This design was run with a modified .lib file in place of the original IHP SG13G2 PDK's. Gate delays, capacitances and power were changed (see the excerpt below), so these are not the results of the original IHP SG13G2. The PDK's .lef, .gds and wire RC files are unchanged.

$ cat config.mk
export PLATFORM = ihp-sg13g2
export DESIGN_NAME = gsim_feeder
export DESIGN_NICKNAME = d
export VERILOG_FILES = /design/src/rtl/gsim_pkg.sv /design/src/rtl/gsim_xbank.sv /design/src/rtl/gsim_feeder.sv
export SDC_FILE = /design/constraint.sdc
export NUM_CORES = 2
export LEC_CHECK = 0
export ABC_AREA = 1
export BUFFER_PORTS_ARGS = -buffer_cell sg13g2_buf_2
export CORE_ASPECT_RATIO = 2
export CORE_MARGIN = 18
export CORE_UTILIZATION = 50
export CTS_CLUSTER_DIAMETER = 80
export CTS_CLUSTER_SIZE = 4
export DETAILED_ROUTE_END_ITERATION = 10
export LIB_FILES = /design/modified/sg13g2_stdcell_typ_1p20V_25C.lib
export PLACE_DENSITY_LB_ADDON = 0.3
export SLEW_MARGIN = 10
export SYNTH_ARGS = -nofsm -noshare
export SYNTH_HDL_FRONTEND = slang
export SYNTH_SLANG_ARGS = --single-unit
$ cat constraint.sdc
create_clock -name clk -period 2 [get_ports clk]
set_clock_uncertainty 0.1 [all_clocks]
set_input_delay 0.3 -clock clk [delete_from_list [all_inputs] [get_ports clk]]
set_output_delay 0.3 -clock clk [all_outputs]
set_load 0.02 [all_outputs]
$ cat src/rtl/gsim_pkg.sv
// Shared constants and the controller state type for the Gauss-Seidel front end.
package gsim_pkg;

  localparam int unsigned N      = 16;
  localparam int unsigned IW     = 4;
  localparam int unsigned ITER   = 70;
  localparam int unsigned PE_LAT = 3;
  localparam int unsigned DW     = 32;
  localparam int unsigned BW     = 16;

  // Q16.16 fixed-point helpers
  localparam int unsigned   FRAC = 16;
  localparam logic [DW-1:0] ONE  = 32'h0001_0000;

  typedef enum logic [1:0] {
    IDLE = 2'd0,
    LOAD = 2'd1,
    CALC = 2'd2,
    OUT  = 2'd3
  } state_e;

endpackage

$ cat src/rtl/gsim_xbank.sv
// Solution-vector register file: one write port, six neighbour reads around a
// base row (out-of-range neighbours read as zero) and one plain read port.
module gsim_xbank
  import gsim_pkg::*;
(
  input  logic          clk,
  input  logic          reset,
  input  logic          clr_i,
  input  logic          we_i,
  input  logic [IW-1:0] waddr_i,
  input  logic [DW-1:0] wdata_i,
  input  logic [IW-1:0] base_i,
  input  logic [IW-1:0] raddr_i,
  output logic [DW-1:0] rd_m1_o,
  output logic [DW-1:0] rd_p1_o,
  output logic [DW-1:0] rd_m2_o,
  output logic [DW-1:0] rd_p2_o,
  output logic [DW-1:0] rd_m3_o,
  output logic [DW-1:0] rd_p3_o,
  output logic [DW-1:0] rdata_o
);

  logic [DW-1:0] mem_q [N];

  // Storage: bulk clear at the start of a solve, otherwise single-word write.
  always_ff @(posedge clk or negedge reset) begin
    if (!reset) begin
      for (int i = 0; i < N; i++) mem_q[i] <= '0;
    end else if (clr_i) begin
      for (int i = 0; i < N; i++) mem_q[i] <= '0;
    end else if (we_i) begin
      mem_q[waddr_i] <= wdata_i;
    end
  end

  assign rd_m1_o = (base_i >= 4'd1)  ? mem_q[base_i - 4'd1] : '0;
  assign rd_p1_o = (base_i <= 4'd14) ? mem_q[base_i + 4'd1] : '0;
  assign rd_m2_o = (base_i >= 4'd2)  ? mem_q[base_i - 4'd2] : '0;
  assign rd_p2_o = (base_i <= 4'd13) ? mem_q[base_i + 4'd2] : '0;
  assign rd_m3_o = (base_i >= 4'd3)  ? mem_q[base_i - 4'd3] : '0;
  assign rd_p3_o = (base_i <= 4'd12) ? mem_q[base_i + 4'd3] : '0;
  assign rdata_o = mem_q[raddr_i];

endmodule

$ cat src/rtl/gsim_feeder.sv
// Gauss-Seidel front end: loads b[], sequences rows through the PE for the
// requested number of sweeps, then streams the solution vector out.
//
//   state | meaning
//   IDLE  | waiting for the first b value
//   LOAD  | collecting b[1..15]
//   CALC  | one row per 4 cycles, PE result written back at phase 3
//   OUT   | streaming x[0..15], one word per cycle
module gsim_feeder
  import gsim_pkg::*;
#(
  parameter int unsigned N_ITER = ITER
) (
  input  logic          clk,
  input  logic          reset,
  input  logic          in_en,
  input  logic [BW-1:0] b_in,
  output logic [DW-1:0] pe_in1,
  output logic [DW-1:0] pe_in2,
  output logic [DW-1:0] pe_in3,
  output logic [DW-1:0] pe_in4,
  output logic [DW-1:0] pe_in5,
  output logic [DW-1:0] pe_in6,
  output logic [BW-1:0] pe_b,
  input  logic [DW-1:0] pe_out,
  output logic          busy,
  output logic          out_valid,
  output logic [DW-1:0] x_out,
  output logic [IW-1:0] x_idx
);

  localparam int unsigned IT_W = $clog2(N_ITER + 1);

  state_e          state_q, state_d;
  logic [IW-1:0]   cnt_q, cnt_d;
  logic [IW-1:0]   row_q, row_d;
  logic [1:0]      phase_q, phase_d;
  logic [IT_W-1:0] iter_q, iter_d;
  logic [BW-1:0]   b_q [N];

  logic            b_we;
  logic [IW-1:0]   b_waddr;
  logic            x_we, x_clr;
  logic [DW-1:0]   rd_m1, rd_p1, rd_m2, rd_p2, rd_m3, rd_p3, rdata;
  logic            calc;

  gsim_xbank u_xbank (
    .clk     (clk),
    .reset   (reset),
    .clr_i   (x_clr),
    .we_i    (x_we),
    .waddr_i (row_q),
    .wdata_i (pe_out),
    .base_i  (row_q),
    .raddr_i (cnt_q),
    .rd_m1_o (rd_m1),
    .rd_p1_o (rd_p1),
    .rd_m2_o (rd_m2),
    .rd_p2_o (rd_p2),
    .rd_m3_o (rd_m3),
    .rd_p3_o (rd_p3),
    .rdata_o (rdata)
  );

  // Control registers.
  always_ff @(posedge clk or negedge reset) begin
    if (!reset) begin
      state_q <= IDLE;
      cnt_q   <= '0;
      row_q   <= '0;
      phase_q <= '0;
      iter_q  <= '0;
    end else begin
      state_q <= state_d;
      cnt_q   <= cnt_d;
      row_q   <= row_d;
      phase_q <= phase_d;
      iter_q  <= iter_d;
    end
  end

  // Right-hand-side storage, written only while loading.
  always_ff @(posedge clk or negedge reset) begin
    if (!reset) begin
      for (int i = 0; i < N; i++) b_q[i] <= '0;
    end else if (b_we) begin
      b_q[b_waddr] <= b_in;
    end
  end

  // Next-state logic; the sweep counter runs down to zero on the last sweep.
  always_comb begin
    state_d = state_q;
    cnt_d   = cnt_q;
    row_d   = row_q;
    phase_d = phase_q;
    iter_d  = iter_q;
    b_we    = 1'b0;
    b_waddr = cnt_q;
    x_we    = 1'b0;
    x_clr   = 1'b0;
    unique case (state_q)
      IDLE: begin
        if (in_en) begin
          b_we    = 1'b1;
          b_waddr = '0;
          cnt_d   = 4'd1;
          state_d = LOAD;
        end
      end
      LOAD: begin
        if (in_en) begin
          b_we  = 1'b1;
          cnt_d = cnt_q + 4'd1;
          if (cnt_q == 4'd15) begin
            x_clr   = 1'b1;
            row_d   = '0;
            phase_d = '0;
            iter_d  = IT_W'(N_ITER - 1);
            cnt_d   = '0;
            state_d = CALC;
          end
        end
      end
      CALC: begin
        phase_d = phase_q + 2'd1;
        if (phase_q == 2'd3) begin
          x_we  = 1'b1;
          row_d = row_q + 4'd1;
          if (row_q == 4'd15) begin
            if (iter_q == '0) begin
              cnt_d   = '0;
              state_d = OUT;
            end else begin
              iter_d = iter_q - 1'b1;
            end
          end
        end
      end
      OUT: begin
        cnt_d = cnt_q + 4'd1;
        if (cnt_q == 4'd15) begin
          cnt_d   = '0;
          state_d = IDLE;
        end
      end
      default: state_d = IDLE;
    endcase
  end

  assign calc      = (state_q == CALC);
  assign busy      = (state_q != IDLE);
  assign out_valid = (state_q == OUT);
  assign x_idx     = out_valid ? cnt_q : '0;
  assign x_out     = out_valid ? rdata : '0;

  // PE operands are held at zero outside CALC so the PE sees a quiet bus.
  assign pe_in1 = calc ? rd_m1 : '0;
  assign pe_in2 = calc ? rd_p1 : '0;
  assign pe_in3 = calc ? rd_m2 : '0;
  assign pe_in4 = calc ? rd_p2 : '0;
  assign pe_in5 = calc ? rd_m3 : '0;
  assign pe_in6 = calc ? rd_p3 : '0;
  assign pe_b   = calc ? b_q[row_q] : '0;

endmodule

$ cat ihp-sg13g2_excerpts/config.mk
# From ihp-sg13g2/config.mk (excerpt)
# The design's config.mk overrides what is set with ?=.
export DONT_USE_CELLS += \
sg13g2_lgcp_1 \
sg13g2_sighold \
sg13g2_slgcp_1 \
sg13g2_dfrbp_2
export MIN_ROUTING_LAYER    ?= Metal2
export MAX_ROUTING_LAYER    ?= Metal5
$ cat ihp-sg13g2_excerpts/tech.lef
# From ihp-sg13g2/lef/sg13g2_tech.lef (excerpt)
LAYER Metal1
  TYPE ROUTING ;
  DIRECTION HORIZONTAL ;
  PITCH 0.42 ;
  WIDTH 0.16 ;
END Metal1
LAYER Metal2
  TYPE ROUTING ;
  DIRECTION VERTICAL ;
  PITCH 0.48 ;
  WIDTH 0.20 ;
END Metal2
LAYER Metal3
  TYPE ROUTING ;
  DIRECTION HORIZONTAL ;
  PITCH 0.42 ;
  WIDTH 0.20 ;
END Metal3
LAYER Metal4
  TYPE ROUTING ;
  DIRECTION VERTICAL ;
  PITCH 0.48 ;
  WIDTH 0.20 ;
END Metal4
LAYER Metal5
  TYPE ROUTING ;
  DIRECTION HORIZONTAL ;
  PITCH 0.42 ;
  WIDTH 0.20 ;
END Metal5
# From ihp-sg13g2/lef/sg13g2_stdcell.lef (excerpt)
SITE CoreSite
  CLASS CORE ;
  SIZE 0.48 BY 3.78 ;
END CoreSite
$ cat ihp-sg13g2_excerpts/setRC.tcl
# From ihp-sg13g2/setRC.tcl (excerpt)
# Resistance in kohm and capacitance in pF, per um of wire. Final timing uses extracted values instead.
set_layer_rc -layer Metal2 -resistance 2.53519E-03 -capacitance 1.69121E-04
set_layer_rc -layer Metal3 -resistance 1.54329E-03 -capacitance 1.82832E-04
set_layer_rc -layer Metal4 -resistance 6.31424E-04 -capacitance 1.66454E-04
set_layer_rc -layer Metal5 -resistance 6.84051E-04 -capacitance 8.57431E-05
set_wire_rc -signal -resistance 2.07259E-03 -capacitance 1.73072E-04
set_wire_rc -clock -resistance 2.48603E-03 -capacitance 1.44812E-04
$ cat ihp-sg13g2_excerpts/modified/cells.lib
/* modified .lib (not the original values) */
/* Excerpt of the modified library that the flow read. It holds, for a selection of cell families,
   the type with the most instances after synthesis. It also covers part of the worst setup path
   after synthesis. Delay tables are given for some arcs of that path, cut to the rows and columns
   near its slews and loads. The other tables are samples, cut to their first index points. Other
   cells, attributes and tables are omitted. */
/* /design/modified/sg13g2_stdcell_typ_1p20V_25C.lib (modified) */
library (sg13g2_stdcell_typ_1p20V_25C) {
  delay_model : table_lookup;
  capacitive_load_unit (1,pf);
  leakage_power_unit : "1pW";
  time_unit : "1ns";
  voltage_unit : "1V";
  nom_voltage : 1.2;
  power_lut_template (POWER_7x7ds1) {
    variable_1 : input_transition_time;
    variable_2 : total_output_net_capacitance;
  }
  lu_table_template (TIMING_DELAY_7x7ds1) {
    variable_1 : input_net_transition;
    variable_2 : total_output_net_capacitance;
  }
  power_lut_template (passive_POWER_7x1ds1) {
    variable_1 : input_transition_time;
  }
  cell (sg13g2_a21oi_1) {
    area : 9.072;
    cell_leakage_power : 132.793;
    pin (Y) {
      direction : "output";
      function : "!((A1*A2)+B1)";
      timing () {
        related_pin : "A2";
        timing_sense : negative_unate;
        timing_type : combinational;
        cell_rise (TIMING_DELAY_7x7ds1) {
          index_1 ("0.0186, 0.0966");
          index_2 ("0.001, 0.0234");
          values ( \
            "0.0379124, 0.128651", \
            "0.0573559, 0.15155" \
          );
        }
      }
      internal_power () {
        related_pin : "B1";
        rise_power (POWER_7x7ds1) {
          index_1 ("0.0186, 0.0966");
          index_2 ("0.001, 0.0234");
          values ( \
            "0.00180792, 0.00216864", \
            "0.00176, 0.00196801" \
          );
        }
      }
    }
    pin (A1) {
      direction : "input";
      capacitance : 0.00274267;
      rise_capacitance : 0.00271719;
      fall_capacitance : 0.00276815;
    }
    pin (A2) {
      direction : "input";
      capacitance : 0.00277504;
      rise_capacitance : 0.0028172;
      fall_capacitance : 0.00273288;
    }
    pin (B1) {
      direction : "input";
      capacitance : 0.00261924;
      rise_capacitance : 0.00268341;
      fall_capacitance : 0.00255509;
    }
  }
  cell (sg13g2_and2_1) {
    area : 9.072;
    cell_leakage_power : 159.628;
    pin (X) {
      direction : "output";
      function : "(A*B)";
      timing () {
        related_pin : "A";
        timing_sense : positive_unate;
        timing_type : combinational;
        cell_rise (TIMING_DELAY_7x7ds1) {
          index_1 ("0.0186, 0.0966");
          index_2 ("0.001, 0.0234");
          values ( \
            "0.0371266, 0.0756459", \
            "0.0551528, 0.0942172" \
          );
        }
      }
    }
    pin (A) {
      direction : "input";
      capacitance : 0.00203405;
      rise_capacitance : 0.0020355;
      fall_capacitance : 0.00203259;
    }
    pin (B) {
      direction : "input";
      capacitance : 0.0020289;
      rise_capacitance : 0.0020716;
      fall_capacitance : 0.00198619;
    }
  }
  cell (sg13g2_buf_1) {
    area : 7.2576;
    cell_leakage_power : 122.452;
    pin (X) {
      direction : "output";
      function : "A";
    }
    pin (A) {
      direction : "input";
      capacitance : 0.00151647;
      rise_capacitance : 0.00153613;
      fall_capacitance : 0.00149681;
    }
  }
  cell (sg13g2_buf_8) {
    area : 23.5872;
    pin (X) {
      direction : "output";
      function : "A";
      timing () {
        related_pin : "A";
        timing_sense : positive_unate;
        timing_type : combinational;
        cell_rise (TIMING_DELAY_7x7ds1) {
          index_1 ("0.0186, 0.0966");
          index_2 ("0.001, 0.1872");
          values ( \
            "0.0407854, 0.093959", \
            "0.0683853, 0.122417" \
          );
        }
      }
    }
    pin (A) {
      direction : "input";
      capacitance : 0.00573907;
      rise_capacitance : 0.00583493;
      fall_capacitance : 0.00564322;
    }
  }
  cell (sg13g2_dfrbpq_1) {
    area : 48.9888;
    cell_leakage_power : 413.518;
    pin (Q) {
      direction : "output";
      function : "IQ";
      timing () {
        related_pin : "CLK";
        timing_sense : non_unate;
        timing_type : rising_edge;
        cell_fall (TIMING_DELAY_7x7ds1) {
          index_1 ("0.0186, 0.0966, 0.174");
          index_2 ("0.001, 0.0234, 0.039");
          values ( \
            "0.109542, 0.148474, 0.173049", \
            "0.136245, 0.175266, 0.199938", \
            "0.154196, 0.193196, 0.217841" \
          );
        }
      }
    }
    pin (CLK) {
      direction : "input";
      capacitance : 0.00202187;
      rise_capacitance : 0.00216763;
      fall_capacitance : 0.00185181;
      internal_power () {
        rise_power (passive_POWER_7x1ds1) {
          index_1 ("0.0186, 0.0966, 0.174");
          values ( \
            "0.0131457, 0.012686, 0.0127174" \
          );
        }
      }
    }
    pin (D) {
      direction : "input";
      capacitance : 0.00103632;
      rise_capacitance : 0.00102896;
      fall_capacitance : 0.0010437;
    }
    pin (RESET_B) {
      direction : "input";
      capacitance : 0.00371326;
      rise_capacitance : 0.00372051;
      fall_capacitance : 0.00370722;
    }
    ff (IQ,IQN) {
      clear : "RESET_B'";
      clocked_on : "CLK";
      next_state : "D";
    }
  }
  cell (sg13g2_inv_1) {
    area : 5.4432;
    cell_leakage_power : 69.3035;
    pin (Y) {
      direction : "output";
      function : "!(A)";
      timing () {
        related_pin : "A";
        timing_sense : negative_unate;
        timing_type : combinational;
        cell_fall (TIMING_DELAY_7x7ds1) {
          index_1 ("0.0186, 0.0966");
          index_2 ("0.001, 0.0234, 0.039");
          values ( \
            "0.0180943, 0.0656549, 0.0970133", \
            "0.0361126, 0.107244, 0.141489" \
          );
        }
      }
    }
    pin (A) {
      direction : "input";
      capacitance : 0.00235131;
      rise_capacitance : 0.00239374;
      fall_capacitance : 0.00230888;
    }
  }
  cell (sg13g2_mux2_1) {
    area : 18.144;
    cell_leakage_power : 219.242;
    pin (X) {
      direction : "output";
      function : "(!S*A0)+(S*A1)";
      timing () {
        related_pin : "A0";
        timing_sense : positive_unate;
        timing_type : combinational;
        cell_rise (TIMING_DELAY_7x7ds1) {
          index_1 ("0.0186, 0.0966, 0.174");
          index_2 ("0.001, 0.0234");
          values ( \
            "0.049768, 0.0942547", \
            "0.0721395, 0.116836", \
            "0.0873632, 0.132622" \
          );
        }
      }
    }
    pin (A0) {
      direction : "input";
      capacitance : 0.00272494;
      rise_capacitance : 0.00276655;
      fall_capacitance : 0.00268332;
    }
    pin (A1) {
      direction : "input";
      capacitance : 0.00282692;
      rise_capacitance : 0.00286836;
      fall_capacitance : 0.00278547;
    }
    pin (S) {
      direction : "input";
      capacitance : 0.0049493;
      rise_capacitance : 0.00499466;
      fall_capacitance : 0.00490395;
    }
  }
  cell (sg13g2_nand2_1) {
    area : 7.2576;
    cell_leakage_power : 69.8712;
    pin (Y) {
      direction : "output";
      function : "!(A*B)";
      timing () {
        related_pin : "A";
        timing_sense : negative_unate;
        timing_type : combinational;
        cell_fall (TIMING_DELAY_7x7ds1) {
          index_1 ("0.0186, 0.0966");
          index_2 ("0.001, 0.0234, 0.039");
          values ( \
            "0.0250239, 0.103038, 0.155943", \
            "0.0439329, 0.137447, 0.191047" \
          );
        }
      }
      internal_power () {
        related_pin : "B";
        rise_power (POWER_7x7ds1) {
          index_1 ("0.0186, 0.0966");
          index_2 ("0.001, 0.0234, 0.039");
          values ( \
            "0.00237851, 0.00255841, 0.00252831", \
            "0.00219249, 0.00239242, 0.00239876" \
          );
        }
      }
    }
    pin (A) {
      direction : "input";
      capacitance : 0.00196243;
      rise_capacitance : 0.0019908;
      fall_capacitance : 0.00193407;
    }
    pin (B) {
      direction : "input";
      capacitance : 0.00202512;
      rise_capacitance : 0.0021053;
      fall_capacitance : 0.00194494;
    }
  }
  cell (sg13g2_nor2_1) {
    area : 7.2576;
    cell_leakage_power : 94.5328;
    pin (Y) {
      direction : "output";
      function : "!(A+B)";
      timing () {
        related_pin : "B";
        timing_sense : negative_unate;
        timing_type : combinational;
        cell_fall (TIMING_DELAY_7x7ds1) {
          index_1 ("0.0186, 0.0966");
          index_2 ("0.001, 0.0234");
          values ( \
            "0.0153571, 0.0516184", \
            "0.0302375, 0.0838467" \
          );
        }
      }
    }
    pin (A) {
      direction : "input";
      capacitance : 0.00264539;
      rise_capacitance : 0.0026206;
      fall_capacitance : 0.00267019;
    }
    pin (B) {
      direction : "input";
      capacitance : 0.00253958;
      rise_capacitance : 0.00260371;
      fall_capacitance : 0.00247545;
    }
  }
  cell (sg13g2_o21ai_1) {
    area : 9.072;
    cell_leakage_power : 72.1848;
    pin (Y) {
      direction : "output";
      function : "!((A1+A2)*B1)";
      timing () {
        related_pin : "A1";
        timing_sense : negative_unate;
        timing_type : combinational;
        cell_rise (TIMING_DELAY_7x7ds1) {
          index_1 ("0.0186, 0.0966, 0.174");
          index_2 ("0.001, 0.0234");
          values ( \
            "0.0554784, 0.18561", \
            "0.0791391, 0.212507", \
            "0.0945237, 0.235525" \
          );
        }
      }
    }
    pin (A1) {
      direction : "input";
      capacitance : 0.0023938;
      rise_capacitance : 0.00245957;
      fall_capacitance : 0.00232803;
    }
    pin (A2) {
      direction : "input";
      capacitance : 0.00237183;
      rise_capacitance : 0.00250455;
      fall_capacitance : 0.0022391;
    }
    pin (B1) {
      direction : "input";
      capacitance : 0.00227884;
      rise_capacitance : 0.00234273;
      fall_capacitance : 0.00221494;
    }
  }
  cell (sg13g2_or2_1) {
    area : 9.072;
    cell_leakage_power : 87.3202;
    pin (X) {
      direction : "output";
      function : "(A+B)";
      timing () {
        related_pin : "A";
        timing_sense : positive_unate;
        timing_type : combinational;
        cell_rise (TIMING_DELAY_7x7ds1) {
          index_1 ("0.0186, 0.0966");
          index_2 ("0.001, 0.0234, 0.039");
          values ( \
            "0.040584, 0.0880855, 0.119357", \
            "0.0673419, 0.11522, 0.14653" \
          );
        }
      }
    }
    pin (A) {
      direction : "input";
      capacitance : 0.0021725;
      rise_capacitance : 0.00216418;
      fall_capacitance : 0.00218081;
    }
    pin (B) {
      direction : "input";
      capacitance : 0.00202147;
      rise_capacitance : 0.00206708;
      fall_capacitance : 0.00197584;
    }
  }
  cell (sg13g2_xnor2_1) {
    area : 14.5152;
    cell_leakage_power : 144.128;
    pin (Y) {
      direction : "output";
      function : "!(A^B)";
      timing () {
        related_pin : "A";
        timing_sense : non_unate;
        timing_type : combinational;
        cell_rise (TIMING_DELAY_7x7ds1) {
          index_1 ("0.0186, 0.0966");
          index_2 ("0.001, 0.0234, 0.039");
          values ( \
            "0.0467806, 0.160317, 0.237658", \
            "0.0704665, 0.187981, 0.265636" \
          );
        }
      }
    }
    pin (A) {
      direction : "input";
      capacitance : 0.00511583;
      rise_capacitance : 0.00514603;
      fall_capacitance : 0.00508563;
    }
    pin (B) {
      direction : "input";
      capacitance : 0.00463036;
      rise_capacitance : 0.00464975;
      fall_capacitance : 0.00461098;
    }
  }
}
Results with the modified .lib:
Word-level counts from Yosys, hierarchy flattened
Cells that the tools add are included.

cells by class
  add/subtract/negate cells = 9
  eq/ne operators = 14
  bitwise operators = 9
  muxes and demuxes = 83
  magnitude comparators = 17
  reduce and logical (&&, ||, !) cells = 13

operators by type and width
  operator                                                                             count
  512-bit two-way mux                                                                  2
  32-bit binary-select mux with 4-bit select                                           7
  32-bit two-way mux                                                                   28
  512-bit bitwise mux                                                                  1
  256-bit bitwise mux                                                                  1
  32-bit demux with 4-bit select                                                       1
  16-bit binary-select mux with 4-bit select                                           1
  16-bit demux with 4-bit select                                                       1
  16-bit two-way mux                                                                   4
  4-bit two-way mux                                                                    12
  5-bit greater-or-equal comparator, second input constant                             9
  4-bit NOT with 5-bit output                                                          9
  7-bit two-way mux                                                                    5
  2-bit two-way mux                                                                    8
  4-bit one-hot mux with 4 select lines                                                1
  7-bit one-hot mux with 2 select lines                                                1
  4-bit less-or-equal comparator, second input constant                                3
  5-bit by 1-bit < comparator with 1-bit output, second input constant                 2
  4-bit by 1-bit adder with 4-bit output, second input constant                        2
  4-bit by 2-bit adder with 4-bit output, second input constant                        2
  4-bit == test, second input constant                                                 2
  4-bit by 2-bit greater-or-equal comparator with 1-bit output, second input constant  2
  2-bit by 1-bit != test with 1-bit output, second input constant                      4
  2-bit != test, second input constant                                                 4
  other kinds (21)                                                                     33

word-level totals
  register bits after elaboration = 787
  input bits = 51
  output and inout port bits = 246

Longest topological paths before layout
  word-level depth = 8
  depth in mapped cells = 14
  gate-level depth less buffers = 9

Hierarchy
From an unflattened synthesis, not the netlist that was laid out.

unflattened totals
  cells, all modules = 9493
  area, all modules = 112182.3 um2

by module, submodules not included
  module       sequential area each (um2)  cells each  area an instance (um2)  times used
  gsim_xbank   25082.3                     7744        85749.6                 1
  gsim_feeder  13471.9                     1749        26432.7                 1

Worst setup path before layout
No wires, ideal clock.

  path type = register to output
  start point = reg row_q[1]
  end point = out pe_in6[13]
  data arrival time = 0.766 ns
  stages on the path, launching flop included = 14
  required time = 1.600 ns
  slack = 0.834 ns
  path through = dfrbpq_1 -> buf_8 -> nor2_1 -> buf_8 -> nor2_1 -> a21oi_1 -> buf_4 -> inv_1 -> buf_4 -> buf_8 -> buf_4 -> a21oi_1 -> nand2_1 -> a21oi_1

on the way
  longest elaborated chain between the ends = 7

ends and longest elaborated chain
  item                                                   RTL line            source
  start: declaration                                     gsim_feeder.sv:36   logic [IW-1:0] row_q, row_d;
  start signal: assignment                               gsim_feeder.sv:76   row_q <= row_d;
  4-bit by 2-bit adder with 4-bit output                 gsim_xbank.sv:41    assign rd_p3_o = (base_i <= 4'd12) ? mem_q[base_i + 4'd3] : '0;
  4-bit NOT with 5-bit output (implied by the code)      gsim_xbank.sv:41
  32-bit binary-select mux with 4-bit select             gsim_xbank.sv:41
  32-bit two-way mux (implied by the code) (2 in a row)  gsim_xbank.sv:41
  32-bit two-way mux (*)                                 gsim_xbank.sv:41
  32-bit two-way mux (*)                                 gsim_feeder.sv:163  assign pe_in6 = calc ? rd_p3 : '0;
  end: declaration                                       gsim_feeder.sv:23   output logic [DW-1:0] pe_in6,

Every way passes the cells marked *; elsewhere a longest branch is shown, timed or not. The select of a mux whose other input is x is not followed.

Worst setup path in the final report
  start point = reg cnt_q[0]
  end point = out x_out[14]

on the way
  longest elaborated chain between the ends = 5

ends and longest elaborated chain
  item                                                   RTL line            source
  start: declaration                                     gsim_feeder.sv:35   logic [IW-1:0] cnt_q, cnt_d;
  start signal: assignment                               gsim_feeder.sv:75   cnt_q <= cnt_d;
  4-bit NOT with 5-bit output (implied by the code)      gsim_xbank.sv:42    assign rdata_o = mem_q[raddr_i];
  32-bit binary-select mux with 4-bit select             gsim_xbank.sv:42
  32-bit two-way mux (implied by the code) (2 in a row)  gsim_xbank.sv:42
  32-bit two-way mux                                     gsim_feeder.sv:155  assign x_out = out_valid ? rdata : '0;
  end: declaration                                       gsim_feeder.sv:28   output logic [DW-1:0] x_out,

No other way between the ends. The select of a mux whose other input is x is not followed.

Use of the excerpt's cells after synthesis
cells by type
  cell type                      count  total area (um2)
  nand2_1                        1779   12911.3
  a21oi_1                        1396   12664.5
  o21ai_1                        884    8019.6
  nor2_1                         801    5813.3
  dfrbpq_1                       787    38554.2
  buf_1                          559    4057.0
  inv_1                          334    1818.0
  buf_8                          146    3443.7
  and2_1                         102    925.3
  mux2_1                         30     544.3
  xnor2_1                        3      43.5
  or2_1                          2      18.1
  types not in the excerpt (18)  1221   12961.0
  all cells                      8044   101774.0

Cell delays on the worst setup path before layout
No wires, ideal clock.

launch
  path type = register to output
  clock arrival at the launching flip-flop = 0.0000 ns

arcs
  cell type  timing arc  edge in and out  slew at the input (ns)  output load (pF)  cell delay (ns)
  dfrbpq_1   CLK to Q    rise to fall     0.0000                  0.0056            0.1112
  buf_8      A to X      fall to fall     0.0197                  0.0248            0.0525
  nor2_1     A to Y      fall to rise     0.0182                  0.0058            0.0490
  buf_8      A to X      rise to rise     0.0462                  0.0170            0.0552
  nor2_1     B to Y      rise to fall     0.0171                  0.0050            0.0215
  a21oi_1    B1 to Y     fall to rise     0.0218                  0.0026            0.0378
  buf_4      A to X      rise to rise     0.0339                  0.0154            0.0663
  inv_1      A to Y      rise to fall     0.0244                  0.0024            0.0225
  buf_4      A to X      fall to fall     0.0140                  0.0165            0.0518
  buf_8      A to X      fall to fall     0.0201                  0.0166            0.0506
  buf_4      A to X      fall to fall     0.0160                  0.0273            0.0580
  a21oi_1    A2 to Y     fall to rise     0.0259                  0.0020            0.0438
  nand2_1    A to Y      rise to fall     0.0324                  0.0028            0.0348
  a21oi_1    A1 to Y     fall to rise     0.0258                  0.0200            0.1115

end of the path
  data arrival time = 0.7665 ns
  required time = 1.6000 ns
  slack = 0.8335 ns

Results with the modified .lib:
==> results.json <==
{
  "synth_nets": 8095,
  "worstSetupEndpointType": "output pin",
  "synth_cell_types": 30,
  "path_clk_slew_ns": 0.01,
  "worstPathMaxFanout": 8,
  "fill_cells": 11517,
  "max_freq_mhz": 529.3,
  "cts.sinks": 787,
  "dp_slack_ns": 0.1096,
  "leakage_nw": 4807,
  "worst-slew-pin-transition_ns": 0.5648,
  "htree_levels": 5,
  "hp-class": "input port to flip-flop",
  "max-vdd-ir-drop_mv": 17.95,
  "setup_tns_ns": 0,
  "start_util_pct": 50.29,
  "antenna_found_initial": 4,
  "maxCapViolCount": 0,
  "yosysTopAreaCell": "dfrbpq_1",
  "syn_area_mm2": 0.1018,
  "ys_top_cells_by_area": "dfrbpq_1 38%, nand2_1 13%, a21oi_1 12%, o21ai_1 7.9%, nor2_1 5.7%",
  "switching_share_pct": 34.70,
  "postLayoutSetupSlackWorst_ns": 0.1108,
  "grt_overflow": 0,
  "power_frac_clock_pct": 21.4,
  "core_mm2": 0.2024,
  "grt_pass1_vias": 55443,
  "drc": 0,
  "wl_um": 332300,
  "taps": 0,
  "regArea_mm2": 0.03856,
  "rows": 168,
  "hold_ws_ns": 0.07751,
  "layout.nets": 8683,
  "start_kind": "flip-flop",
  "worst_ep_arrival_time_ns": 1.49,
  "vias": 62880,
  "first_iter_violations": 7426,
  "ant_nets": 0,
  "drt-wirelength-per-cell_um": 38.46,
  "post-dp-hpwl_um": 267600,
  "p_sw_mw": 35.83,
  "tritoncts": "done",
  "yosysWarnings": 1,
  "slew_violations": 0,
  "finalCriticalPeriod_ns": 1.889,
  "setup_viol": 0,
  "clockRootBuffer": "buf_16",
  "hold_violations": 0,
  "drive_gt1_share_pct": 9.572,
  "period_share_pct": 94.46,
  "max-clock-path-buffers": 4,
  "synth_common_cells": "1,779 x nand2_1, 1,396 x a21oi_1, 884 x o21ai_1",
  "fin_cells": 8640,
  "via_per_inst": 7.278,
  "die_y_um": 674.1,
  "p_seq_share_pct": 40.1,
  "fp.dieW_um": 355.0,
  "worstSetupPathType": "flip-flop to output pin",
  "p_int_mw": 67.43,
  "io_buffers": 296,
  "cts_buffers": 247,
  "clock_latency_ns": 0.26,
  "die_area_mm2": 0.2393,
  "grt_pass1_wl_um": 464700,
  "drv_fanout": 1,
  "routabilityCongestion": 0.6672,
  "drt_first_pass_iters": 5,
  "status": "finished with violations",
  "ys_seq_area_share_pct": 37.88,
  "syn_to_final_growth_pct": 10.65,
  "synthDominantCellAreaShare_pct": 37.88,
  "utilization_pct": 55.65,
  "max_slew_margin_pct": 77.47,
  "synth_most_common_cell": "nand2_1",
  "rsz0062_at_grt": "yes",
  "grt_max_degree": 17,
  "syn_area_per_cell_um2": 12.65,
  "power_density_mw_per_mm2": 916.9,
  "ys_ff_latch": 787,
  "placed_cells": 8334,
  "io_pins": 297,
  "multiInputGateArea_mm2": 0.04804,
  "violations": "fanout limit",
  "synth_flop_cell": "dfrbpq_1",
  "synth_cells": 8044,
  "grt_usage_pct": 17.41,
  "crit_required_ns": 1.60,
  "antennaDiodeCount": 0,
  "pwr-share-comb_pct": 38.5
}
==> final timing paths <==
check	start	end	slack, ns	cells after the start
worst min register to register	b_q[4]	b_q[4]	0.10	2
worst max register to register	state_q[1]	u_xbank.mem_q[366]	0.25	10
max in group asynchronous	reset	b_q[216]	0.90	6
min in group asynchronous	reset	b_q[146]	0.32	2
worst min-delay path	pe_out[1]	u_xbank.mem_q[481]	0.08	3
worst max-delay path	cnt_q[0]	x_out[14]	0.11	8
==> layout by cell type (no fill, tap or decap), drive strengths merged, types with 102 or more instances in the layout <==
cell    instances
a21oi        1396
a22oi         365
and2          102
buf          1794
dfrbpq        787
inv           357
nand2        1799
nand3         174
nor2          809
o21ai         884
==> logic make-up after synthesis <==
kind of cell	synth area share, %
mux	0.5348
compound gates	24.24
xor+xnor	0.05705
buf+inv	15.10
flops	37.88
simple gates	22.18
==> critical path: stages, from the launching register on <==
cell and delay (ns):
dfrbpq_1 0.19, nor2_1 0.24, buf_1 0.21, buf_1 0.09, o21ai_1 0.04, a21oi_1 0.05, nor3_1 0.04, o21ai_1 0.24
buf_2 0.13
==> sequential cells by signal (all words and copies together) (netlist names) <==
signal,count
row_q,4
iter_q,7
u_xbank.mem_q,512
cnt_q,4
b_q,256
phase_q,2
state_q,2
==> power by group through the flow <==
stage                     clock (mW)  combinational, mW  sequential, mW
after detailed placement           0               37.4            41.2
final                           22.1               39.8            41.4
after floorplan                    0               29.3            38.2
after global placement             0               36.6            41.1
after CTS                       21.9               37.9            41.2
after global routing            22.6               43.4            41.8
==> layout make-up <==
type	count	area share, %
sequential	787	34.23
clock inverter	4	0.02094
timing repair buffer	1568	11.15
inverter	353	1.749
multi-input combinational	5675	42.65
clock buffer	253	10.19
==> metal layers <==
layer	wire [um]	up-vias	track usage, %	part of all wire, %
Metal1	-	28168	-	-
Metal2	144000	29262	42.48	43
Metal3	133900	5159	24.86	40
Metal4	51890	291	4.286	16
Metal5	2447	-	0.1988	0.74
==> timing repair <==
action / CTS / global route
hold buffers: 15 / 12
setup buffers: 6 / 16
endpoints found under the setup margin: 137 / 206
pin swaps: 2 / 8
resized for setup: 39 / 76
hold endpoints to repair: 15 / 21
==> metrics by stage <==
| step | area [um^2] | power [mW] |
|---|---|---|
| 3_5_place_dp | 100200 | 78.65 |
| 4_1_cts | 112100 | 101.1 |
| 5_1_grt | 112600 | 107.9 |
| 3_3_place_gp | 100200 | 77.75 |
| 2_1_floorplan | 101800 | 67.52 |
| 6_report | 112600 | 103.3 |
No activity file was read; power rests on OpenSTA's default activity.
